This run uses the ASAP7 PDK with modified .lib files. The gates' delay, capacitance and power values were changed, so the results differ from those of the original ASAP7. The other PDK files (.lef, .gds, wire RC) are unchanged.

## src/rtl/keypad_scanner.sv

```systemverilog
// 4x4 matrix keypad scanner: row drive, two-flop column synchroniser, per-frame
// single-key detection and a frame-rate press/release debounce FSM.
module keypad_scanner #(
  parameter int SCAN_DIV     = 1000,
  parameter int DEBOUNCE_CNT = 4
) (
  input  logic       clk,
  input  logic       clear_n,
  input  logic [3:0] col_n,
  output logic [3:0] row_n,
  output logic [4:0] HEX_key,
  output logic       key_pressed_signal,
  output logic [1:0] scan_state
);

  localparam int SW = $clog2(SCAN_DIV);
  localparam int CW = $clog2(DEBOUNCE_CNT + 1);
  localparam logic [SW-1:0] SLOT_LAST = SW'(SCAN_DIV - 1);
  localparam logic [CW-1:0] CNT_DONE  = CW'(DEBOUNCE_CNT);

  typedef enum logic [1:0] {
    IDLE      = 2'd0,
    PRESS_CHK = 2'd1,
    HELD      = 2'd2,
    REL_CHK   = 2'd3
  } state_t;

  state_t          state;
  logic [3:0]      col_meta, col_sync;
  logic [SW-1:0]   slot_cnt;
  logic [1:0]      row_idx;
  logic            acc_hit, acc_multi;
  logic [3:0]      acc_key;
  logic [3:0]      cand;
  logic [CW-1:0]   deb_cnt;

  logic [3:0]      low_cols;
  logic [1:0]      samp_col;
  logic            samp_one, samp_many;
  logic            frame_hit, frame_multi, frame_valid;
  logic [3:0]      frame_key;
  logic            slot_end, frame_end;

  function automatic logic [3:0] key_code(input logic [1:0] r, input logic [1:0] c);
    logic [3:0] code;
    code = 4'h0;
    case ({r, c})
      4'h0: code = 4'h1;
      4'h1: code = 4'h2;
      4'h2: code = 4'h3;
      4'h3: code = 4'hA;
      4'h4: code = 4'h4;
      4'h5: code = 4'h5;
      4'h6: code = 4'h6;
      4'h7: code = 4'hB;
      4'h8: code = 4'h7;
      4'h9: code = 4'h8;
      4'hA: code = 4'h9;
      4'hB: code = 4'hC;
      4'hC: code = 4'hE;
      4'hD: code = 4'h0;
      4'hE: code = 4'hF;
      default: code = 4'hD;
    endcase
    return code;
  endfunction

  // Fold the current row sample into the running frame result so the frame-end
  // edge sees all four rows without an extra cycle of latency.
  always_comb begin
    low_cols  = ~col_sync;
    samp_col  = 2'd0;
    for (int i = 0; i < 4; i++) begin
      if (low_cols[i]) samp_col = 2'(i);
    end
    samp_one    = (low_cols != 4'd0) && ((low_cols & (low_cols - 4'd1)) == 4'd0);
    samp_many   = (low_cols != 4'd0) && !samp_one;
    frame_multi = acc_multi || samp_many || (acc_hit && samp_one);
    frame_hit   = acc_hit || samp_one;
    frame_key   = samp_one ? key_code(row_idx, samp_col) : acc_key;
    frame_valid = frame_hit && !frame_multi;
    slot_end    = (slot_cnt == SLOT_LAST);
    frame_end   = slot_end && (row_idx == 2'd3);
  end

  always_ff @(posedge clk) begin
    if (!clear_n) begin
      col_meta  <= 4'hF;
      col_sync  <= 4'hF;
      slot_cnt  <= '0;
      row_idx   <= 2'd0;
      row_n     <= 4'b1110;
      acc_hit   <= 1'b0;
      acc_multi <= 1'b0;
      acc_key   <= 4'h0;
    end else begin
      col_meta <= col_n;
      col_sync <= col_meta;
      if (slot_end) begin
        slot_cnt <= '0;
        row_idx  <= row_idx + 2'd1;
        row_n    <= ~(4'b0001 << (row_idx + 2'd1));
        if (row_idx == 2'd3) begin
          acc_hit   <= 1'b0;
          acc_multi <= 1'b0;
          acc_key   <= 4'h0;
        end else begin
          acc_hit   <= frame_hit;
          acc_multi <= frame_multi;
          acc_key   <= frame_key;
        end
      end else begin
        slot_cnt <= slot_cnt + SW'(1);
      end
    end
  end

  // A different key seen while held or releasing only counts as "not cand";
  // the new key must then debounce from IDLE.
  always_ff @(posedge clk) begin
    if (!clear_n) begin
      state              <= IDLE;
      cand               <= 4'h0;
      deb_cnt            <= '0;
      HEX_key            <= 5'h1F;
      key_pressed_signal <= 1'b0;
    end else if (frame_end) begin
      case (state)
        IDLE: begin
          if (frame_valid) begin
            cand    <= frame_key;
            deb_cnt <= CW'(1);
            state   <= PRESS_CHK;
          end
        end
        PRESS_CHK: begin
          if (!frame_valid) begin
            state <= IDLE;
          end else if (frame_key != cand) begin
            cand    <= frame_key;
            deb_cnt <= CW'(1);
          end else if (deb_cnt + CW'(1) == CNT_DONE) begin
            deb_cnt            <= deb_cnt + CW'(1);
            HEX_key            <= {1'b0, cand};
            key_pressed_signal <= 1'b1;
            state              <= HELD;
          end else begin
            deb_cnt <= deb_cnt + CW'(1);
          end
        end
        HELD: begin
          if (!(frame_valid && frame_key == cand)) begin
            deb_cnt <= CW'(1);
            state   <= REL_CHK;
          end
        end
        default: begin
          if (frame_valid && frame_key == cand) begin
            state <= HELD;
          end else if (deb_cnt + CW'(1) == CNT_DONE) begin
            deb_cnt            <= deb_cnt + CW'(1);
            key_pressed_signal <= 1'b0;
            state              <= IDLE;
          end else begin
            deb_cnt <= deb_cnt + CW'(1);
          end
        end
      endcase
    end
  end

  assign scan_state = state;

endmodule

```

## config.mk

```make
export PLATFORM = asap7
export DESIGN_NAME = keypad_scanner
export DESIGN_NICKNAME = d
export VERILOG_FILES = /design/src/rtl/keypad_scanner.sv
export SDC_FILE = /design/constraint.sdc
export NUM_CORES = 1
export LEC_CHECK = 0
export ABC_AREA = 1
export ABC_CLOCK_PERIOD_IN_PS = 850
export CORE_MARGIN = 1.5
export CORE_UTILIZATION = 33
export CORNER = WC
export CTS_CLUSTER_DIAMETER = 50
export DETAILED_ROUTE_END_ITERATION = 12
export DONT_BUFFER_PORTS = 1
export GPL_TIMING_DRIVEN = 0
export SYNTH_ARGS = -nofsm -noshare
export SYNTH_HDL_FRONTEND = slang
export SYNTH_SLANG_ARGS = --single-unit
export WC_NLDM_LIB_FILES = /design/modified/asap7sc7p5t_AO_RVT_SS_nldm_211120.lib /design/modified/asap7sc7p5t_INVBUF_RVT_SS_nldm_220122.lib /design/modified/asap7sc7p5t_OA_RVT_SS_nldm_211120.lib /design/modified/asap7sc7p5t_SIMPLE_RVT_SS_nldm_211120.lib /design/modified/asap7sc7p5t_SEQ_RVT_SS_nldm_220123.lib
```

## constraint.sdc

```tcl
# times in ps, capacitances in fF
create_clock -name clk -period 850 [get_ports clk]
set_input_delay 85 -clock clk [delete_from_list [all_inputs] [get_ports clk]]
set_output_delay 85 -clock clk [all_outputs]
set_load 0.5 [all_outputs]
```

## asap7_excerpts/config.mk

```make
# Some lines of asap7/config.mk
# A value set with ?= is a default, which the design's own settings replace.
export DONT_USE_CELLS          = *x1p*_ASAP7* *xp*_ASAP7*
export DONT_USE_CELLS          += SDF* ICG*
export IO_PLACER_H             ?= M4
export IO_PLACER_V             ?= M5
export PLACE_DENSITY ?= 0.60
export MIN_ROUTING_LAYER       ?= M2
export MIN_CLK_ROUTING_LAYER   ?= M4
export MAX_ROUTING_LAYER       ?= M7
```

## asap7_excerpts/tech.lef

```lef
# Some lines of asap7/lef/asap7_tech_1x_201209.lef
LAYER M1
  TYPE ROUTING ;
  DIRECTION VERTICAL ;
  PITCH 0.036 ;
  WIDTH 0.018 ;
END M1
LAYER M2
  TYPE ROUTING ;
  DIRECTION HORIZONTAL ;
  WIDTH 0.018 ;
  PITCH 0.045 0.036 ;
END M2
LAYER M3
  TYPE ROUTING ;
  DIRECTION VERTICAL ;
  PITCH 0.036 ;
  WIDTH 0.018 ;
END M3
LAYER M4
  TYPE ROUTING ;
  DIRECTION HORIZONTAL ;
  PITCH 0.048 ;
  WIDTH 0.024 ;
END M4
LAYER M5
  TYPE ROUTING ;
  DIRECTION VERTICAL ;
  PITCH 0.048 ;
  WIDTH 0.024 ;
END M5
LAYER M6
  TYPE ROUTING ;
  DIRECTION HORIZONTAL ;
  PITCH 0.064 ;
  WIDTH 0.032 ;
END M6
LAYER M7
  TYPE ROUTING ;
  DIRECTION VERTICAL ;
  PITCH 0.064 ;
  WIDTH 0.032 ;
  TYPE ROUTING ;
  DIRECTION VERTICAL ;
END M7
# Some lines of asap7/lef/asap7sc7p5t_28_R_1x_220121a.lef
SITE asap7sc7p5t
  CLASS CORE ;
  SIZE 0.054 BY 0.270 ;
END asap7sc7p5t
```

## asap7_excerpts/setRC.tcl

```tcl
# Some lines of asap7/setRC.tcl
# Resistance in kohm and capacitance in fF, per um of wire. Final timing uses extracted values instead.
set_layer_rc -layer M2 -resistance 4.62311E-02 -capacitance 1.84542E-01
set_layer_rc -layer M3 -resistance 3.63251E-02 -capacitance 1.53955E-01
set_layer_rc -layer M4 -resistance 2.03083E-02 -capacitance 1.89434E-01
set_layer_rc -layer M5 -resistance 1.93005E-02 -capacitance 1.71593E-01
set_layer_rc -layer M6 -resistance 1.18619E-02 -capacitance 1.76146E-01
set_layer_rc -layer M7 -resistance 1.25311E-02 -capacitance 1.47030E-01
set_wire_rc -signal -resistance 3.23151E-02 -capacitance 1.73323E-01
set_wire_rc -clock -resistance 5.13971E-02 -capacitance 1.44549E-01
```

## asap7_excerpts/modified/cells.lib

```liberty
/* Modified .lib (not the original ASAP7 values) */
/* Excerpt of the modified library that the flow read. It holds, for a selection of cell families,
   the type with the most instances after synthesis (run 1). It also covers part of the worst setup
   path after synthesis (run 1). Some of that path's arcs have their delay table, with only the
   index points near the path's slews and loads. Where several tables fit an arc's edges, the
   slowest sets its delay; tables that set no delay on this path are left out. The other tables are
   samples, cut to their first index points. All files have the units and conditions of the first.
   Other cells, attributes and tables are omitted. */
/* /design/modified/asap7sc7p5t_AO_RVT_SS_nldm_211120.lib (modified) */
library (asap7sc7p5t_AO_RVT_SS_nldm_211120) {
  delay_model : table_lookup;
  capacitive_load_unit (1,ff);
  leakage_power_unit : "1pW";
  time_unit : "1ps";
  voltage_unit : "1V";
  nom_voltage : 0.63;
  lu_table_template (delay_template_7x7_x1) {
    variable_1 : input_net_transition;
    variable_2 : total_output_net_capacitance;
  }
  cell (AO21x1_ASAP7_75t_R) {
    area : 0.08748;
    leakage_power () {
      value : 2377.4;
    }
    pin (Y) {
      direction : output;
      function : "(A1 * A2) + (B)";
    }
    pin (A1) {
      direction : input;
      capacitance : 0.565957;
    }
    pin (A2) {
      direction : input;
      capacitance : 0.581077;
    }
    pin (B) {
      direction : input;
      capacitance : 0.582055;
    }
  }
  cell (AOI21x1_ASAP7_75t_R) {
    area : 0.11664;
    pin (Y) {
      direction : output;
      function : "(!A1 * !B) + (!A2 * !B)";
      timing () {
        related_pin : "A2";
        timing_sense : negative_unate;
        timing_type : combinational;
        cell_rise (delay_template_7x7_x1) {
          index_1 ("20, 40, 80");
          index_2 ("0.72, 1.44");
          values ( \
            "21.0808, 26.2572", \
            "25.5832, 31.5809", \
            "31.6764, 39.154" \
          );
        }
      }
    }
    pin (A1) {
      direction : input;
      capacitance : 1.1324;
    }
    pin (A2) {
      direction : input;
      capacitance : 0.973887;
    }
    pin (B) {
      direction : input;
      capacitance : 1.17298;
    }
  }
}
/* /design/modified/asap7sc7p5t_INVBUF_RVT_SS_nldm_220122.lib (modified) */
library (asap7sc7p5t_INVBUF_RVT_SS_nldm_211120) {
  lu_table_template (delay_template_7x7_x1) {
    variable_1 : input_net_transition;
    variable_2 : total_output_net_capacitance;
  }
  power_lut_template (power_template_7x7_x1) {
    variable_1 : input_transition_time;
    variable_2 : total_output_net_capacitance;
  }
  cell (BUFx12f_ASAP7_75t_R) {
    area : 0.26244;
    pin (Y) {
      direction : output;
      function : "A";
      timing () {
        related_pin : "A";
        timing_sense : positive_unate;
        timing_type : combinational;
        cell_rise (delay_template_7x7_x1) {
          index_1 ("20, 40");
          index_2 ("11.52, 23.04, 46.08");
          values ( \
            "31.8901, 39.1984, 52.8647", \
            "38.7443, 46.0066, 59.7845" \
          );
        }
      }
    }
    pin (A) {
      direction : input;
      capacitance : 2.30634;
    }
  }
  cell (BUFx2_ASAP7_75t_R) {
    area : 0.0729;
    leakage_power () {
      value : 3658.65;
    }
    pin (Y) {
      direction : output;
      function : "A";
    }
    pin (A) {
      direction : input;
      capacitance : 0.53689;
    }
  }
  cell (INVx1_ASAP7_75t_R) {
    area : 0.04374;
    leakage_power () {
      value : 1032.45;
    }
    pin (Y) {
      direction : output;
      function : "!A";
      timing () {
        related_pin : "A";
        timing_sense : negative_unate;
        timing_type : combinational;
        cell_rise (delay_template_7x7_x1) {
          index_1 ("5, 10, 20");
          index_2 ("0.72, 1.44");
          values ( \
            "8.54499, 12.576", \
            "10.0667, 14.1256", \
            "13.0806, 17.2248" \
          );
        }
      }
      internal_power () {
        related_pin : "A";
        rise_power (power_template_7x7_x1) {
          index_1 ("5, 10");
          index_2 ("0.72, 1.44");
          values ( \
            "0.178334, 0.181087", \
            "0.173236, 0.17716" \
          );
        }
      }
    }
    pin (A) {
      direction : input;
      capacitance : 0.729245;
    }
  }
}
/* /design/modified/asap7sc7p5t_OA_RVT_SS_nldm_211120.lib (modified) */
library (asap7sc7p5t_OA_RVT_SS_nldm_211120) {
  lu_table_template (delay_template_7x7_x1) {
    variable_1 : input_net_transition;
    variable_2 : total_output_net_capacitance;
  }
  power_lut_template (power_template_7x7_x1) {
    variable_1 : input_transition_time;
    variable_2 : total_output_net_capacitance;
  }
  cell (OAI21x1_ASAP7_75t_R) {
    area : 0.11664;
    leakage_power () {
      value : 3474.76;
    }
    pin (Y) {
      direction : output;
      function : "(!A1 * !A2) + (!B)";
      timing () {
        related_pin : "B";
        timing_sense : negative_unate;
        timing_type : combinational;
        when : "(!A1 * A2)";
        cell_fall (delay_template_7x7_x1) {
          index_1 ("20, 40");
          index_2 ("0.72, 1.44, 2.88");
          values ( \
            "16.9344, 20.4066, 27.0419", \
            "22.09, 26.6207, 34.2347" \
          );
        }
      }
      internal_power () {
        related_pin : "B";
        when : "(!A1 * A2)";
        rise_power (power_template_7x7_x1) {
          index_1 ("5, 10");
          index_2 ("0.72, 1.44, 2.88");
          values ( \
            "0.416501, 0.421712, 0.426285", \
            "0.409098, 0.414298, 0.42167" \
          );
        }
      }
    }
    pin (A1) {
      direction : input;
      capacitance : 1.16191;
    }
    pin (A2) {
      direction : input;
      capacitance : 0.988035;
    }
    pin (B) {
      direction : input;
      capacitance : 1.31934;
    }
  }
}
/* /design/modified/asap7sc7p5t_SIMPLE_RVT_SS_nldm_211120.lib (modified) */
library (asap7sc7p5t_SIMPLE_RVT_SS_nldm_211120) {
  lu_table_template (delay_template_7x7_x1) {
    variable_1 : input_net_transition;
    variable_2 : total_output_net_capacitance;
  }
  cell (AND2x2_ASAP7_75t_R) {
    area : 0.08748;
    leakage_power () {
      value : 3997.47;
    }
    pin (Y) {
      direction : output;
      function : "(A * B)";
    }
    pin (A) {
      direction : input;
      capacitance : 0.581745;
    }
    pin (B) {
      direction : input;
      capacitance : 0.637504;
    }
  }
  cell (AND2x4_ASAP7_75t_R) {
    area : 0.1458;
    pin (Y) {
      direction : output;
      function : "(A * B)";
      timing () {
        related_pin : "B";
        timing_sense : positive_unate;
        timing_type : combinational;
        cell_rise (delay_template_7x7_x1) {
          index_1 ("5, 10, 20");
          index_2 ("2.88, 5.76");
          values ( \
            "22.5344, 27.2649", \
            "23.8316, 28.554", \
            "26.6345, 31.3416" \
          );
        }
      }
    }
    pin (A) {
      direction : input;
      capacitance : 1.23866;
    }
    pin (B) {
      direction : input;
      capacitance : 1.18933;
    }
  }
  cell (NAND2x1_ASAP7_75t_R) {
    area : 0.08748;
    leakage_power () {
      value : 2814.92;
    }
    pin (Y) {
      direction : output;
      function : "(!A) + (!B)";
    }
    pin (A) {
      direction : input;
      capacitance : 1.05438;
    }
    pin (B) {
      direction : input;
      capacitance : 1.05387;
    }
  }
  cell (NAND2x2_ASAP7_75t_R) {
    area : 0.1458;
    pin (Y) {
      direction : output;
      function : "(!A) + (!B)";
      timing () {
        related_pin : "A";
        timing_sense : negative_unate;
        timing_type : combinational;
        cell_rise (delay_template_7x7_x1) {
          index_1 ("10, 20, 40");
          index_2 ("1.44, 2.88, 5.76");
          values ( \
            "19.5589, 25.2646, 36.384", \
            "23.7855, 29.4332, 40.5179", \
            "31.7546, 38.2667, 49.6028" \
          );
        }
      }
    }
    pin (A) {
      direction : input;
      capacitance : 2.04199;
    }
    pin (B) {
      direction : input;
      capacitance : 2.17848;
    }
  }
  cell (NOR2x1_ASAP7_75t_R) {
    area : 0.08748;
    leakage_power () {
      value : 1717.71;
    }
    pin (Y) {
      direction : output;
      function : "(!A * !B)";
    }
    pin (A) {
      direction : input;
      capacitance : 1.18466;
    }
    pin (B) {
      direction : input;
      capacitance : 1.20412;
    }
  }
  cell (NOR2x2_ASAP7_75t_R) {
    area : 0.1458;
    pin (Y) {
      direction : output;
      function : "(!A * !B)";
      timing () {
        related_pin : "B";
        timing_sense : negative_unate;
        timing_type : combinational;
        cell_fall (delay_template_7x7_x1) {
          index_1 ("10, 20, 40");
          index_2 ("1.44, 2.88, 5.76, 11.52");
          values ( \
            "11.5312, 15.111, 22.024, 35.4707", \
            "14.9865, 18.6473, 25.4939, 39.1124", \
            "19.9334, 24.9509, 32.7352, 46.2575" \
          );
        }
      }
    }
    pin (A) {
      direction : input;
      capacitance : 2.28076;
    }
    pin (B) {
      direction : input;
      capacitance : 2.4283;
    }
  }
  cell (OR2x2_ASAP7_75t_R) {
    area : 0.08748;
    pin (Y) {
      direction : output;
      function : "(A) + (B)";
      timing () {
        related_pin : "B";
        timing_sense : positive_unate;
        timing_type : combinational;
        cell_fall (delay_template_7x7_x1) {
          index_1 ("20, 40, 80");
          index_2 ("1.44, 2.88");
          values ( \
            "38.7949, 44.0292", \
            "45.0362, 50.2291", \
            "54.9314, 60.3567" \
          );
        }
      }
    }
    pin (A) {
      direction : input;
      capacitance : 0.605484;
    }
    pin (B) {
      direction : input;
      capacitance : 0.623131;
    }
  }
  cell (OR3x1_ASAP7_75t_R) {
    area : 0.08748;
    leakage_power () {
      value : 2920.23;
    }
    pin (Y) {
      direction : output;
      function : "(A) + (B) + (C)";
    }
    pin (A) {
      direction : input;
      capacitance : 0.702949;
    }
    pin (B) {
      direction : input;
      capacitance : 0.653956;
    }
    pin (C) {
      direction : input;
      capacitance : 0.654623;
    }
  }
  cell (XNOR2x2_ASAP7_75t_R) {
    area : 0.16038;
    leakage_power () {
      value : 7281.51;
    }
    pin (Y) {
      direction : output;
      function : "(A * B) + (!A * !B)";
      timing () {
        related_pin : "A";
        timing_sense : positive_unate;
        timing_type : combinational;
        when : "B";
        cell_rise (delay_template_7x7_x1) {
          index_1 ("5, 10");
          index_2 ("1.44, 2.88, 5.76");
          values ( \
            "52.5282, 62.2223, 78.972", \
            "54.7082, 64.4057, 81.157" \
          );
        }
      }
    }
    pin (A) {
      direction : input;
      capacitance : 0.902191;
    }
    pin (B) {
      direction : input;
      capacitance : 0.858791;
    }
  }
}
/* /design/modified/asap7sc7p5t_SEQ_RVT_SS_nldm_220123.lib (modified) */
library (asap7sc7p5t_SEQ_RVT_SS_nldm_220123) {
  lu_table_template (delay_template_7x7) {
    variable_1 : input_net_transition;
    variable_2 : total_output_net_capacitance;
  }
  power_lut_template (passive_power_template_7x1) {
    variable_1 : input_transition_time;
  }
  cell (DFFHQNx1_ASAP7_75t_R) {
    area : 0.2916;
    leakage_power () {
      value : 8122.46;
    }
    pin (QN) {
      direction : output;
      function : "IQN";
      timing () {
        related_pin : "CLK";
        timing_sense : non_unate;
        timing_type : rising_edge;
        cell_rise (delay_template_7x7) {
          index_1 ("5, 10, 20");
          index_2 ("0.72, 1.44, 2.88");
          values ( \
            "69.5824, 77.3, 89.9373", \
            "71.4075, 79.1199, 91.763", \
            "75.1245, 82.8319, 95.4704" \
          );
        }
      }
    }
    pin (CLK) {
      direction : input;
      capacitance : 0.500235;
      internal_power () {
        when : "(!D * !QN)";
        fall_power (passive_power_template_7x1) {
          index_1 ("5, 10, 20");
          values ( \
            "0.780752, 0.777114, 0.770026" \
          );
        }
      }
    }
    pin (D) {
      direction : input;
      capacitance : 0.587693;
    }
    ff (IQN,IQNN) {
      clocked_on : "CLK";
      next_state : "!D";
    }
  }
}
```

(results with the modified .lib)
# == The excerpt's cells in the synthesized netlist (run 1) ==
# synth_cells_by_type
lib_cell,count,total_area_um2
INVx1,62,2.712
DFFHQNx1,45,13.122
NOR2x1,28,2.449
OAI21x1,24,2.799
AND2x2,22,1.925
AO21x1,17,1.487
AOI21x1,15,1.750
NAND2x1,10,0.875
OR3x1,7,0.612
NOR2x2,6,0.875
OR2x2,6,0.525
BUFx2,6,0.437
AND2x4,2,0.292
NAND2x2,2,0.292
BUFx12f,1,0.262
XNOR2x2,1,0.160
types not in the excerpt (13),57,6.051
all cells,311,36.625

# == Worst setup path after synthesis (run 1), arc by arc ==
# No wires, ideal clock.
# synth_path_start
path_type,reg2reg
launch_clk_at_ps,0.0
# synth_arcs
lib_cell,pins,edges,in_slew_ps,fanout,load_fF,arc_delay_ps
DFFHQNx1,CLK -> QN,rise -> rise,0.0,1,1.19,72.8
BUFx6f,A -> Y,rise -> rise,35.5,7,7.64,39.0
NOR2x2,A -> Y,rise -> fall,25.9,4,4.53,26.3
NAND2x2,A -> Y,fall -> rise,31.0,4,2.61,33.1
AND3x2,B -> Y,rise -> rise,38.3,1,2.31,44.3
BUFx12f,A -> Y,rise -> rise,24.5,9,11.55,33.5
OAI21x1,B -> Y,rise -> fall,22.3,3,2.32,25.3
AOI21x1,A2 -> Y,fall -> rise,33.2,1,1.15,27.5
NOR2x1,A -> Y,rise -> fall,41.6,1,2.43,32.7
NOR2x2,B -> Y,fall -> rise,35.4,3,3.11,25.5
AND3x4,A -> Y,rise -> rise,33.0,3,3.14,38.1
AND2x4,B -> Y,rise -> rise,19.6,2,3.42,27.4
NOR2x2,B -> Y,rise -> fall,18.1,5,4.54,21.9
OR2x2,B -> Y,fall -> fall,43.8,1,1.13,44.9
AOI21x1,A1 -> Y,fall -> rise,16.6,1,0.59,18.3
# synth_path_end
t_arrival_ps,510.5
t_required_ps,819.9
setup_slack_ps,309.4

(results with the modified .lib)
==> summary.txt, run 1 <==
CTS tree: built
Die area: 183.2 um2
Setup Skew: 11.25 ps
Final hold violations: 0
Cts hold-fix bufs: 5
Gr usage total: 4.129%
RSZ-0062 raised after global routing: no
Peak supply drop: 1.029 mV
CP max stage delay: 98 ps
P_leak: 994.0 nW
CTS buffer count: 5
Least-Margin Pin Slew: 108.3 ps
CP cell instances: BUFx6f > NOR2x2 > NAND2x2 > AND3x2 > BUFx12f > OAI21x1 > AOI21x1 > NOR2x1 > NOR2x2 > AND3x4 > AND2x4 > NOR2x2 > OR2x2 > AOI21x1
Setup CP Type: reg -> reg
Worst-Skew Late Latency: 97 ps
Largest net degree at the start of global routing: 17
Pre-CTS setup slack: 284.5 ps
DRC: 0
Startpoint class of the critical path: flip-flop
Max Cap Viol: 0
Max Fclk: 1.710 GHz
Vert. Die Dim: 13.53 um
Critical Path AT: 658 ps
CTS root buffer: BUFx2
Most common cell after layout, fill and taps aside: INVx1
WHS: 9.128 ps
Worst Setup End Kind: flip-flop
Setup TNS Final: 0 ps
Family with the most delay on the worst path: simple AND/OR/NAND/NOR gates
RePlAce Congestion: 0.4966
Netlist Area Pre-Place: 36.63 um2
Final Setup Violations: 0
Post-CTS setup buffers: 0
Worst-path clk slew: 85 ps
Worst min path class: in -> reg
Vias per cell: 5.943
Chip width: 13.53 um
Syn_nets: 317
Post-synthesis register bit count: 45
CP Buf/Inv Count: 2
Fin worst setup slack: 265.2 ps
Vias in the first global route: 2,272
Slowest cell on crit path: DFFHQNx1
Part of the Yosys area used for sequential elements: 35.83%
Yosys warning total: 1
Diodes inserted: 0
Syn Area/Cell: 0.1178 um2
IO Pins: 18
Rows: 38
Core ar.: 107.5 um2
Reg2reg setup slack: 265 ps
Port bufs: 0
Clock Tree Buf Depth: 2
Hpwl dp: 464.8 um
Synth cell types: 29
Final antenna-violating net count: 0
Slew headroom: 66.16%
Gr ovfl total: 0
Fin crit share: 68.81%
Max FO, Critical Path: 9
Register area: 13.12 um2
Nets: 329
Status: complete, no violations
Post-Route WL: 599 um
Most frequent cells in the layout: INVx1, DFFHQNx1, NOR2x1
1st-iter DRT viols: 33
Layout cell share with drive strength beyond 1: 25.00%
Starting density of the core: 34.07%
Fin. max-slew vios: 0
Pwr/cell area: 3444 nW/um2
Layout area overhead: 9.793%
Crit path time final: 584.8 ps
Area occupied by multi-input gates: 19.41 um2
Crit-path most repeated cell: NOR2x2
H-Tree Level Count: 2
WP data required: 923 ps
Filler Cell Count: 531
First-pass GRT wire length: 1006 um
Overall Power: 0.1385 mW
Post-cts resize count: 0
Total number of vias: 2,377
Avg WL per Cell: 1.498 um
Synth Instances: 311
DRT Pass-1 Iters: 3
Total clock sinks: 45
## kinds of logic (layout without fill, tap and decap cells)
family | after synthesis | in the layout | synth area share (%)
AO/OA/AOI/OAI | 77 | 77 | 22.89
AND/OR/NAND/NOR | 113 | 113 | 29.66
buffers and inverters | 75 | 88 | 11.19
flip-flops | 45 | 45 | 35.83
XOR/XNOR | 1 | 1 | 0.4379
## per-stage QoR
step | cell area (um2) | util [%] | cells
2_1_floorplan | 36.63 | - | 311
3_3_place_gp | 38.84 | 36.14 | 387
3_5_place_dp | 38.84 | 36.14 | 387
4_1_cts | 40.21 | 37.41 | 400
5_1_grt | 40.21 | 37.41 | 400
6_report | 40.21 | 37.41 | 400
## flip-flops by register name, summed over array words and instances, names as in the netlist
name,count
acc_key,4
col_meta,4
deb_cnt,3
row_idx,2
cand,4
acc_hit,1
col_sync,4
acc_multi,1
scan_state,2
key_pressed_signal,1
HEX_key,5
slot_cnt,10
row_n,4
## final timing paths
| check | from | endpoint | cells after the start |
|---|---|---|---|
| worst max register to register | col_sync[3] | deb_cnt[2] | 14 |
| worst min register to register | col_meta[0] | col_sync[0] | 1 |
| worst min-delay path | col_n[0] | col_meta[0] | 2 |
| worst max-delay path | col_sync[3] | deb_cnt[2] | 14 |
## Yosys cell counts
cell	number	area share, %
INVx3	1	0.20
AO32x1	5	1.6
AOI21x1	15	4.8
OAI22x1	3	1.2
NAND2x1	10	2.4
NOR2x2	6	2.4
BUFx6f	3	1.2
AND4x1	1	0.28
NOR3x1	2	0.88
AO21x1	17	4.1
DFFHQNx1	45	36
AND3x2	2	0.56
OR4x1	1	0.28
AND3x4	1	0.56
BUFx12f	1	0.72
AND2x2	22	5.3
NAND3x1	1	0.44
OR2x2	6	1.4
AND2x4	2	0.80
AND3x1	22	5.3
NAND2x2	2	0.80
XNOR2x2	1	0.44
BUFx2	6	1.2
OA21x2	13	3.6
NOR2x1	28	6.7
OR3x1	7	1.7
OAI21x1	24	7.6
INVx1	62	7.4
BUFx3	2	0.48
## worst register-to-register path, stage by stage, from the launching register on
cell      delay [ps]
DFFHQNx1          98
BUFx6f            40
NOR2x2            29
NAND2x2           37
AND3x2            45
BUFx12f           34
OAI21x1           29
AOI21x1           29
NOR2x1            33
NOR2x2            28
AND3x4            41
AND2x4            28
NOR2x2            23
OR2x2             47
AOI21x1           19
## layer usage
| metal | up-vias | track usage [%] | routed length [um] |
|---|---|---|---|
| M7 | - | 0 | 0 |
| M6 | 0 | 0 | 0 |
| M5 | 0 | 0.9434 | 15 |
| M4 | 19 | 1.224 | 32 |
| M3 | 74 | 8.297 | 295 |
| M2 | 1274 | 9.539 | 256 |
| M1 | 1010 | - | - |
## cell type report
| class | instances | area share, % |
|---|---|---|
| inverter | 63 | 6.925 |
| timing repair buffer | 5 | 0.9065 |
| tap | 76 | 5.511 |
| sequential | 45 | 32.63 |
| clock buffer | 6 | 1.994 |
| multi-input combinational | 191 | 48.26 |
| clock inverter | 2 | 0.5076 |
| buffer | 12 | 3.263 |
## power breakdown
part / internal [mW] / switching, mW / leakage (nW)
sequential: 0.0859 / 0.000441 / 327
clock: 0.0164 / 0.0199 / 33.5
combinational: 0.00702 / 0.00776 / 633
total: 0.109 / 0.0281 / 994
No activity file was read; power rests on OpenSTA's default activity.
==> run 2: changes to the inputs <==
--- a/config.mk
+++ b/config.mk
@@ -5,8 +5,8 @@
 export SDC_FILE = /design/constraint.sdc
 export NUM_CORES = 1
 export LEC_CHECK = 0
-export ABC_AREA = 1
-export ABC_CLOCK_PERIOD_IN_PS = 850
+export ABC_AREA = 0
+export ABC_CLOCK_PERIOD_IN_PS = 530
 export CORE_MARGIN = 1.5
 export CORE_UTILIZATION = 33
 export CORNER = WC
==> constraint.sdc (replaced) <==
# times in ps, capacitances in fF
create_clock -name clk -period 530 [get_ports clk]
set_input_delay 53 -clock clk [delete_from_list [all_inputs] [get_ports clk]]
set_output_delay 53 -clock clk [all_outputs]
set_load 0.5 [all_outputs]
(results with the modified .lib)
==> summary.txt, run 2 <==
CTS buffer count: 5
Rows: 37
Synth cell types: 40
Vert. Die Dim: 13.31 um
Most frequent cells in the layout: DFFHQNx1, INVx1, BUFx2
RePlAce Congestion: 0.5134
Util after Layout: 39.09%
IO Pins: 18
Prevailing post-synth register cell: DFFHQNx1
Worst Setup End Kind: flip-flop
CTS tree: built
R2r worst-path depth: 9
Worst setup startpoint: col_sync[1]
Nets: 310
Synth top cells by count: DFFHQNx1, INVx1, AND3x1
P_int: 0.1674 mW
CTS root buffer: BUFx2
Synth top area cells: DFFHQNx1, AND3x1, INVx1
Layout cell share with drive strength beyond 1: 36.72%
Clock Tree Buf Depth: 2
Fin. max-slew vios: 0
WP data required: 601 ps
Startpoint class of the critical path: flip-flop
Starting density of the core: 34.22%
Gr ovfl total: 0
Total clock sinks: 45
Setup Skew: 10.70 ps
Avg WL per Cell: 1.612 um
Die area: 177.2 um2
1st-iter DRT viols: 17
Crit path time final: 632.6 ps
Worst-path clk slew: 77 ps
Worst R2R End: cand[0]
Vias per cell: 6.296
Switching share of power: 20.39%
Most common cell in the netlist: DFFHQNx1
R2r startpoint: col_sync[1]
Area leader, netlist: DFFHQNx1
Core ar.: 102.5 um2
Worst Setup EP: cand[0]
Setup CP Type: reg -> reg
Port bufs: 0
Async set-reset flop share out of synthesis: 0%
Slew headroom: 57.01%
Status: finished, violations left
Max Fclk: 1.581 GHz
Final cell count without fillers: 379
Part of the Yosys area used for sequential elements: 37.41%
Seq pwr share: 65.6%
RSZ-0062 raised after global routing: yes
Post-synthesis register bit count: 45
P_leak: 1034 nW
Post-Route WL: 611 um
Top cell type's share of synthesized area: 37.41%
Dpl cells: 345
Chip width: 13.31 um
Vias in the first global route: 2,147
Failing checks: negative setup slack
Max Cap Viol: 0
Diodes inserted: 0
Pwr/cell area: 5282 nW/um2
Top reg by flops: slot_cnt
Netlist Area Pre-Place: 35.08 um2
Total number of vias: 2,386
Worst min path class: in -> reg
First-pass GRT wire length: 1000 um
Fin crit share: 119.4%
Critical Path AT: 703 ps
Final Setup Violations: 15
Syn Area/Cell: 0.1294 um2
Clk network pwr share: 19.4%
Sw Pwr: 0.04315 mW
Comb pwr share: 15.0%
Peak supply drop: 1.680 mV
Least-Margin Pin Slew: 137.6 ps
Yosys warning total: 1
Setup TNS Final: -1328 ps
Gr usage total: 4.206%
Syn_nets: 277
Worst-Skew Late Latency: 92 ps
Final antenna-violating net count: 0
Hpwl dp: 442.1 um
Fin worst setup slack: -102.6 ps
Layout area overhead: 14.22%
Largest net degree at the start of global routing: 14
Max reg flops: 10
Max FO, Critical Path: 6
Pre-CTS setup slack: -111.2 ps
Most common cell after layout, fill and taps aside: DFFHQNx1
Synth Instances: 271
Largest registers: slot_cnt (10), HEX_key (5)
Reg2reg setup slack: -103 ps
H-Tree Level Count: 2
DRC: 0
DRT Pass-1 Iters: 3
Final hold violations: 0
-- run 2: cell count changes in the layout (fill, tap and decap cells not counted), moves of 6 or more --
cell,before,now
OR2x2,6,15
OA211x2,0,9
AND2x2,22,10
INVx1,62,37
NOR2x2,6,0
AND4x1,1,7
OAI21x1,24,8
OR4x1,1,7
NOR2x1,28,7
AOI21x1,15,5
BUFx2,16,34
-- run 2: logic make-up after synthesis --
| family | after synthesis | share of synthesized area (%) |
|---|---|---|
| AND/OR/NAND/NOR | 104 | 27.76 |
| AO/OA/AOI/OAI | 62 | 21.86 |
| flip-flops | 45 | 37.41 |
| adder cells (fa/ha/maj) | 1 | 0.3741 |
| XOR/XNOR | 9 | 4.281 |
| buffers and inverters | 50 | 8.313 |
-- run 2: area by class of cell --
| type | instances | area (um2) |
|---|---|---|
| Clock buffer | 7 | 0.5540 |
| Fill cell | 515 | 62.43 |
| Buffer | 12 | 1.312 |
| Sequential cell | 45 | 13.12 |
| Tap cell | 74 | 2.158 |
| Clock inverter | 1 | 0.07290 |
| Timing Repair Buffer | 26 | 2.012 |
| Multi-Input combinational cell | 176 | 19.16 |
| Inverter | 38 | 1.677 |
-- run 2: power by group through the flow --
| stage | clock, mW | combinational (mW) | sequential, mW |
|---|---|---|---|
| after floorplan | 0 | 0.0240 | 0.145 |
| after detailed placement | 0 | 0.0260 | 0.145 |
| after global placement | 0 | 0.0260 | 0.145 |
| after global routing | 0.0435 | 0.0329 | 0.139 |
| final | 0.0410 | 0.0318 | 0.139 |
| after CTS | 0.0415 | 0.0309 | 0.139 |
-- run 2: routing by layer --
metal	share of wire, %	track usage [%]	up-vias	wire length [um]
M1	-	-	994	-
M2	45	10.01	1304	273
M3	47	8.127	82	287
M4	7.2	1.575	6	44
M5	0.82	0.7521	0	5
M6	0	0	0	0
M7	0	0	-	0
-- run 2: worst min-delay path by stage --
stage          startpoint                  to  cells past startpoint
2_1_floorplan    col_n[0]         col_meta[0]                      1
3_5_place_dp     col_n[1]         col_meta[1]                      1
6_report          clear_n  key_pressed_signal                      2
4_1_cts           clear_n  key_pressed_signal                      2
3_3_place_gp     col_n[0]         col_meta[0]                      1
5_1_grt          col_n[0]         col_meta[0]                      3
-- run 2: repair_timing --
item,in CTS,in global routing
resized for setup,8,3
setup buffers,10,6
hold buffers,9,0
setup endpoints to repair,16,16
endpoints found under the hold margin,5,0
cloned,1,0
pin swaps,18,11
-- run 2: through the flow --
stage | power, mW | hold slack [ps] | cell area (um2)
after detailed placement | 0.1707 | 69.85 | 37.32
after global routing | 0.2153 | 4.917 | 40.07
final | 0.2116 | 3.725 | 40.07
after global placement | 0.1706 | 69.75 | 37.32
after floorplan | 0.1685 | 69.47 | 35.17
after CTS | 0.2112 | 5.083 | 39.57
-- run 2: worst max-delay path, stage by stage, from the launching register on --
cell,delay (ps)
DFFHQNx1,96
BUFx12,49
XNOR2x1,58
AO211x2,68
OR3x1,66
AO21x1,52
AO211x2,48
OR4x1,74
NAND2x1,49
OA211x2,53
==> run 3: changes to the inputs <==
--- a/config.mk
+++ b/config.mk
@@ -14,6 +14,7 @@
 export DETAILED_ROUTE_END_ITERATION = 12
 export DONT_BUFFER_PORTS = 1
 export GPL_TIMING_DRIVEN = 0
+export PLACE_DENSITY = 0.49
 export SYNTH_ARGS = -nofsm -noshare
 export SYNTH_HDL_FRONTEND = slang
 export SYNTH_SLANG_ARGS = --single-unit
(results with the modified .lib)
==> summary.txt, run 3 (synthesized netlist as in run 2, its figures left out) <==
Pre-CTS setup slack: -115.2 ps
CTS root buffer: BUFx2
Register area: 13.12 um2
Slowest cell on crit path: DFFHQNx1
Diodes inserted: 0
Setup TNS Final: -1313 ps
CP cell instances: BUFx12 > XNOR2x1 > AO211x2 > OR3x1 > AO21x1 > AO211x2 > OR4x1 > NAND2x1 > OA211x2
Nets: 311
Fin crit share: 119.5%
Avg WL per Cell: 1.721 um
Total number of vias: 2,416
Final Setup Violations: 15
Core ar.: 102.5 um2
Largest net degree at the start of global routing: 14
Max Fclk: 1.579 GHz
Gr usage total: 4.550%
Slew headroom: 59.73%
Crit-path most repeated cell: AO211x2
CP Buf/Inv Count: 1
Final antenna-violating net count: 0
Pwr/cell area: 5191 nW/um2
Crit path time final: 633.2 ps
WHS: 4.412 ps
CTS buffer count: 5
WP data required: 600 ps
Max FO, Critical Path: 6
Least-Margin Pin Slew: 128.8 ps
DRC: 0
Critical Path AT: 704 ps
Layout cell share with drive strength beyond 1: 36.60%
Setup CP Type: reg -> reg
Fin worst setup slack: -103.2 ps
Max Cap Viol: 0
1st-iter DRT viols: 107
Chip width: 13.31 um
Area occupied by multi-input gates: 19.23 um2
Most common cell after layout, fill and taps aside: DFFHQNx1
P_leak: 1052 nW
Post-route cell area: 40.24 um2
Rows: 37
Total clock sinks: 45
IO Pins: 18
RePlAce Congestion: 0.4967
Worst-path clk slew: 76 ps
Post-Route WL: 654 um
Layout area overhead: 14.71%
H-Tree Level Count: 2
Status: finished, violations left
Placement Cell Area: 37.32 um2
Peak supply drop: 1.555 mV
Filler Cell Count: 519
CP max stage delay: 96 ps
First-pass GRT wire length: 1072 um
Most frequent cells in the layout: DFFHQNx1, INVx1, BUFx2
Final hold violations: 0
Util after Layout: 39.26%
Vias per cell: 6.358
Largest registers: slot_cnt (10), HEX_key (5)
Startpoint class of the critical path: flip-flop
Port bufs: 0
Worst Setup End Kind: flip-flop
Starting density of the core: 34.22%
Failing checks: negative setup slack
DRT Pass-1 Iters: 4
Clock Tree Buf Depth: 2
Die area: 177.2 um2
Setup Skew: 12.36 ps
Worst min path class: in -> reg
CTS tree: built
Vias in the first global route: 2,201
Vert. Die Dim: 13.31 um
Max reg flops: 10
Fin. max-slew vios: 0
Family with the most delay on the worst path: compound AO/OA/AOI/OAI gates
Hpwl dp: 470.8 um
RSZ-0062 raised after global routing: yes
Top reg by flops: slot_cnt
Worst-Skew Late Latency: 92 ps
Gr ovfl total: 0
-- run 3: changes by cell type in the layout (fill, tap and decap cells not counted), sizes merged --
cell  before  now
INV       39   40
-- run 3: path summary, 6_finish.rpt --
kind	startpoint	slack [ps]	depth (start not counted)	end
worst max-delay path	col_sync[1]	-103	9	cand[3]
worst min-delay path	clear_n	4	2	key_pressed_signal
worst max register to register	col_sync[1]	-103	9	cand[3]
worst min register to register	col_meta[0]	69	1	col_sync[0]
-- run 3: layout make-up --
type / count / share of cell area, %
Multi-Input combinational cell: 176 / 47.79
Sequential cell: 45 / 32.61
Timing Repair Buffer: 27 / 5.362
Tap cell: 74 / 5.362
Inverter: 38 / 4.167
Buffer: 12 / 3.333
Clock buffer: 6 / 1.087
Clock inverter: 2 / 0.2899
-- run 3: layer usage --
metal  share of wire, %  wire (um)  GRT usage (%)
M7                    0          0              0
M4                  6.6         43          1.420
M6                    0          0              0
M5                  1.5         10         0.9344
M3                   47        309          8.991
M2                   44        291          10.74
-- run 3: power breakdown --
part           leakage [nW]  internal, mW  switching (mW)
Sequential              327         0.138        0.000703
Combinational           712        0.0166          0.0144
Clock                  13.0        0.0105          0.0278
Total                  1050         0.165          0.0429
-- run 3: repair_timing --
action                                  4_1_cts  5_1_grt
hold buffers                                  9        0
pin swaps                                    24        9
setup buffers                                16        1
cloned                                        1        0
resized for setup                             8        5
endpoints found under the setup margin       16       16
endpoints found under the hold margin         5        0
-- run 3: metrics by stage --
stage / power, mW / cells
after CTS: 0.2101 / 379
after detailed placement: 0.1708 / 345
after global placement: 0.1707 / 345
final: 0.2089 / 380
after floorplan: 0.1685 / 271
after global routing: 0.2138 / 380
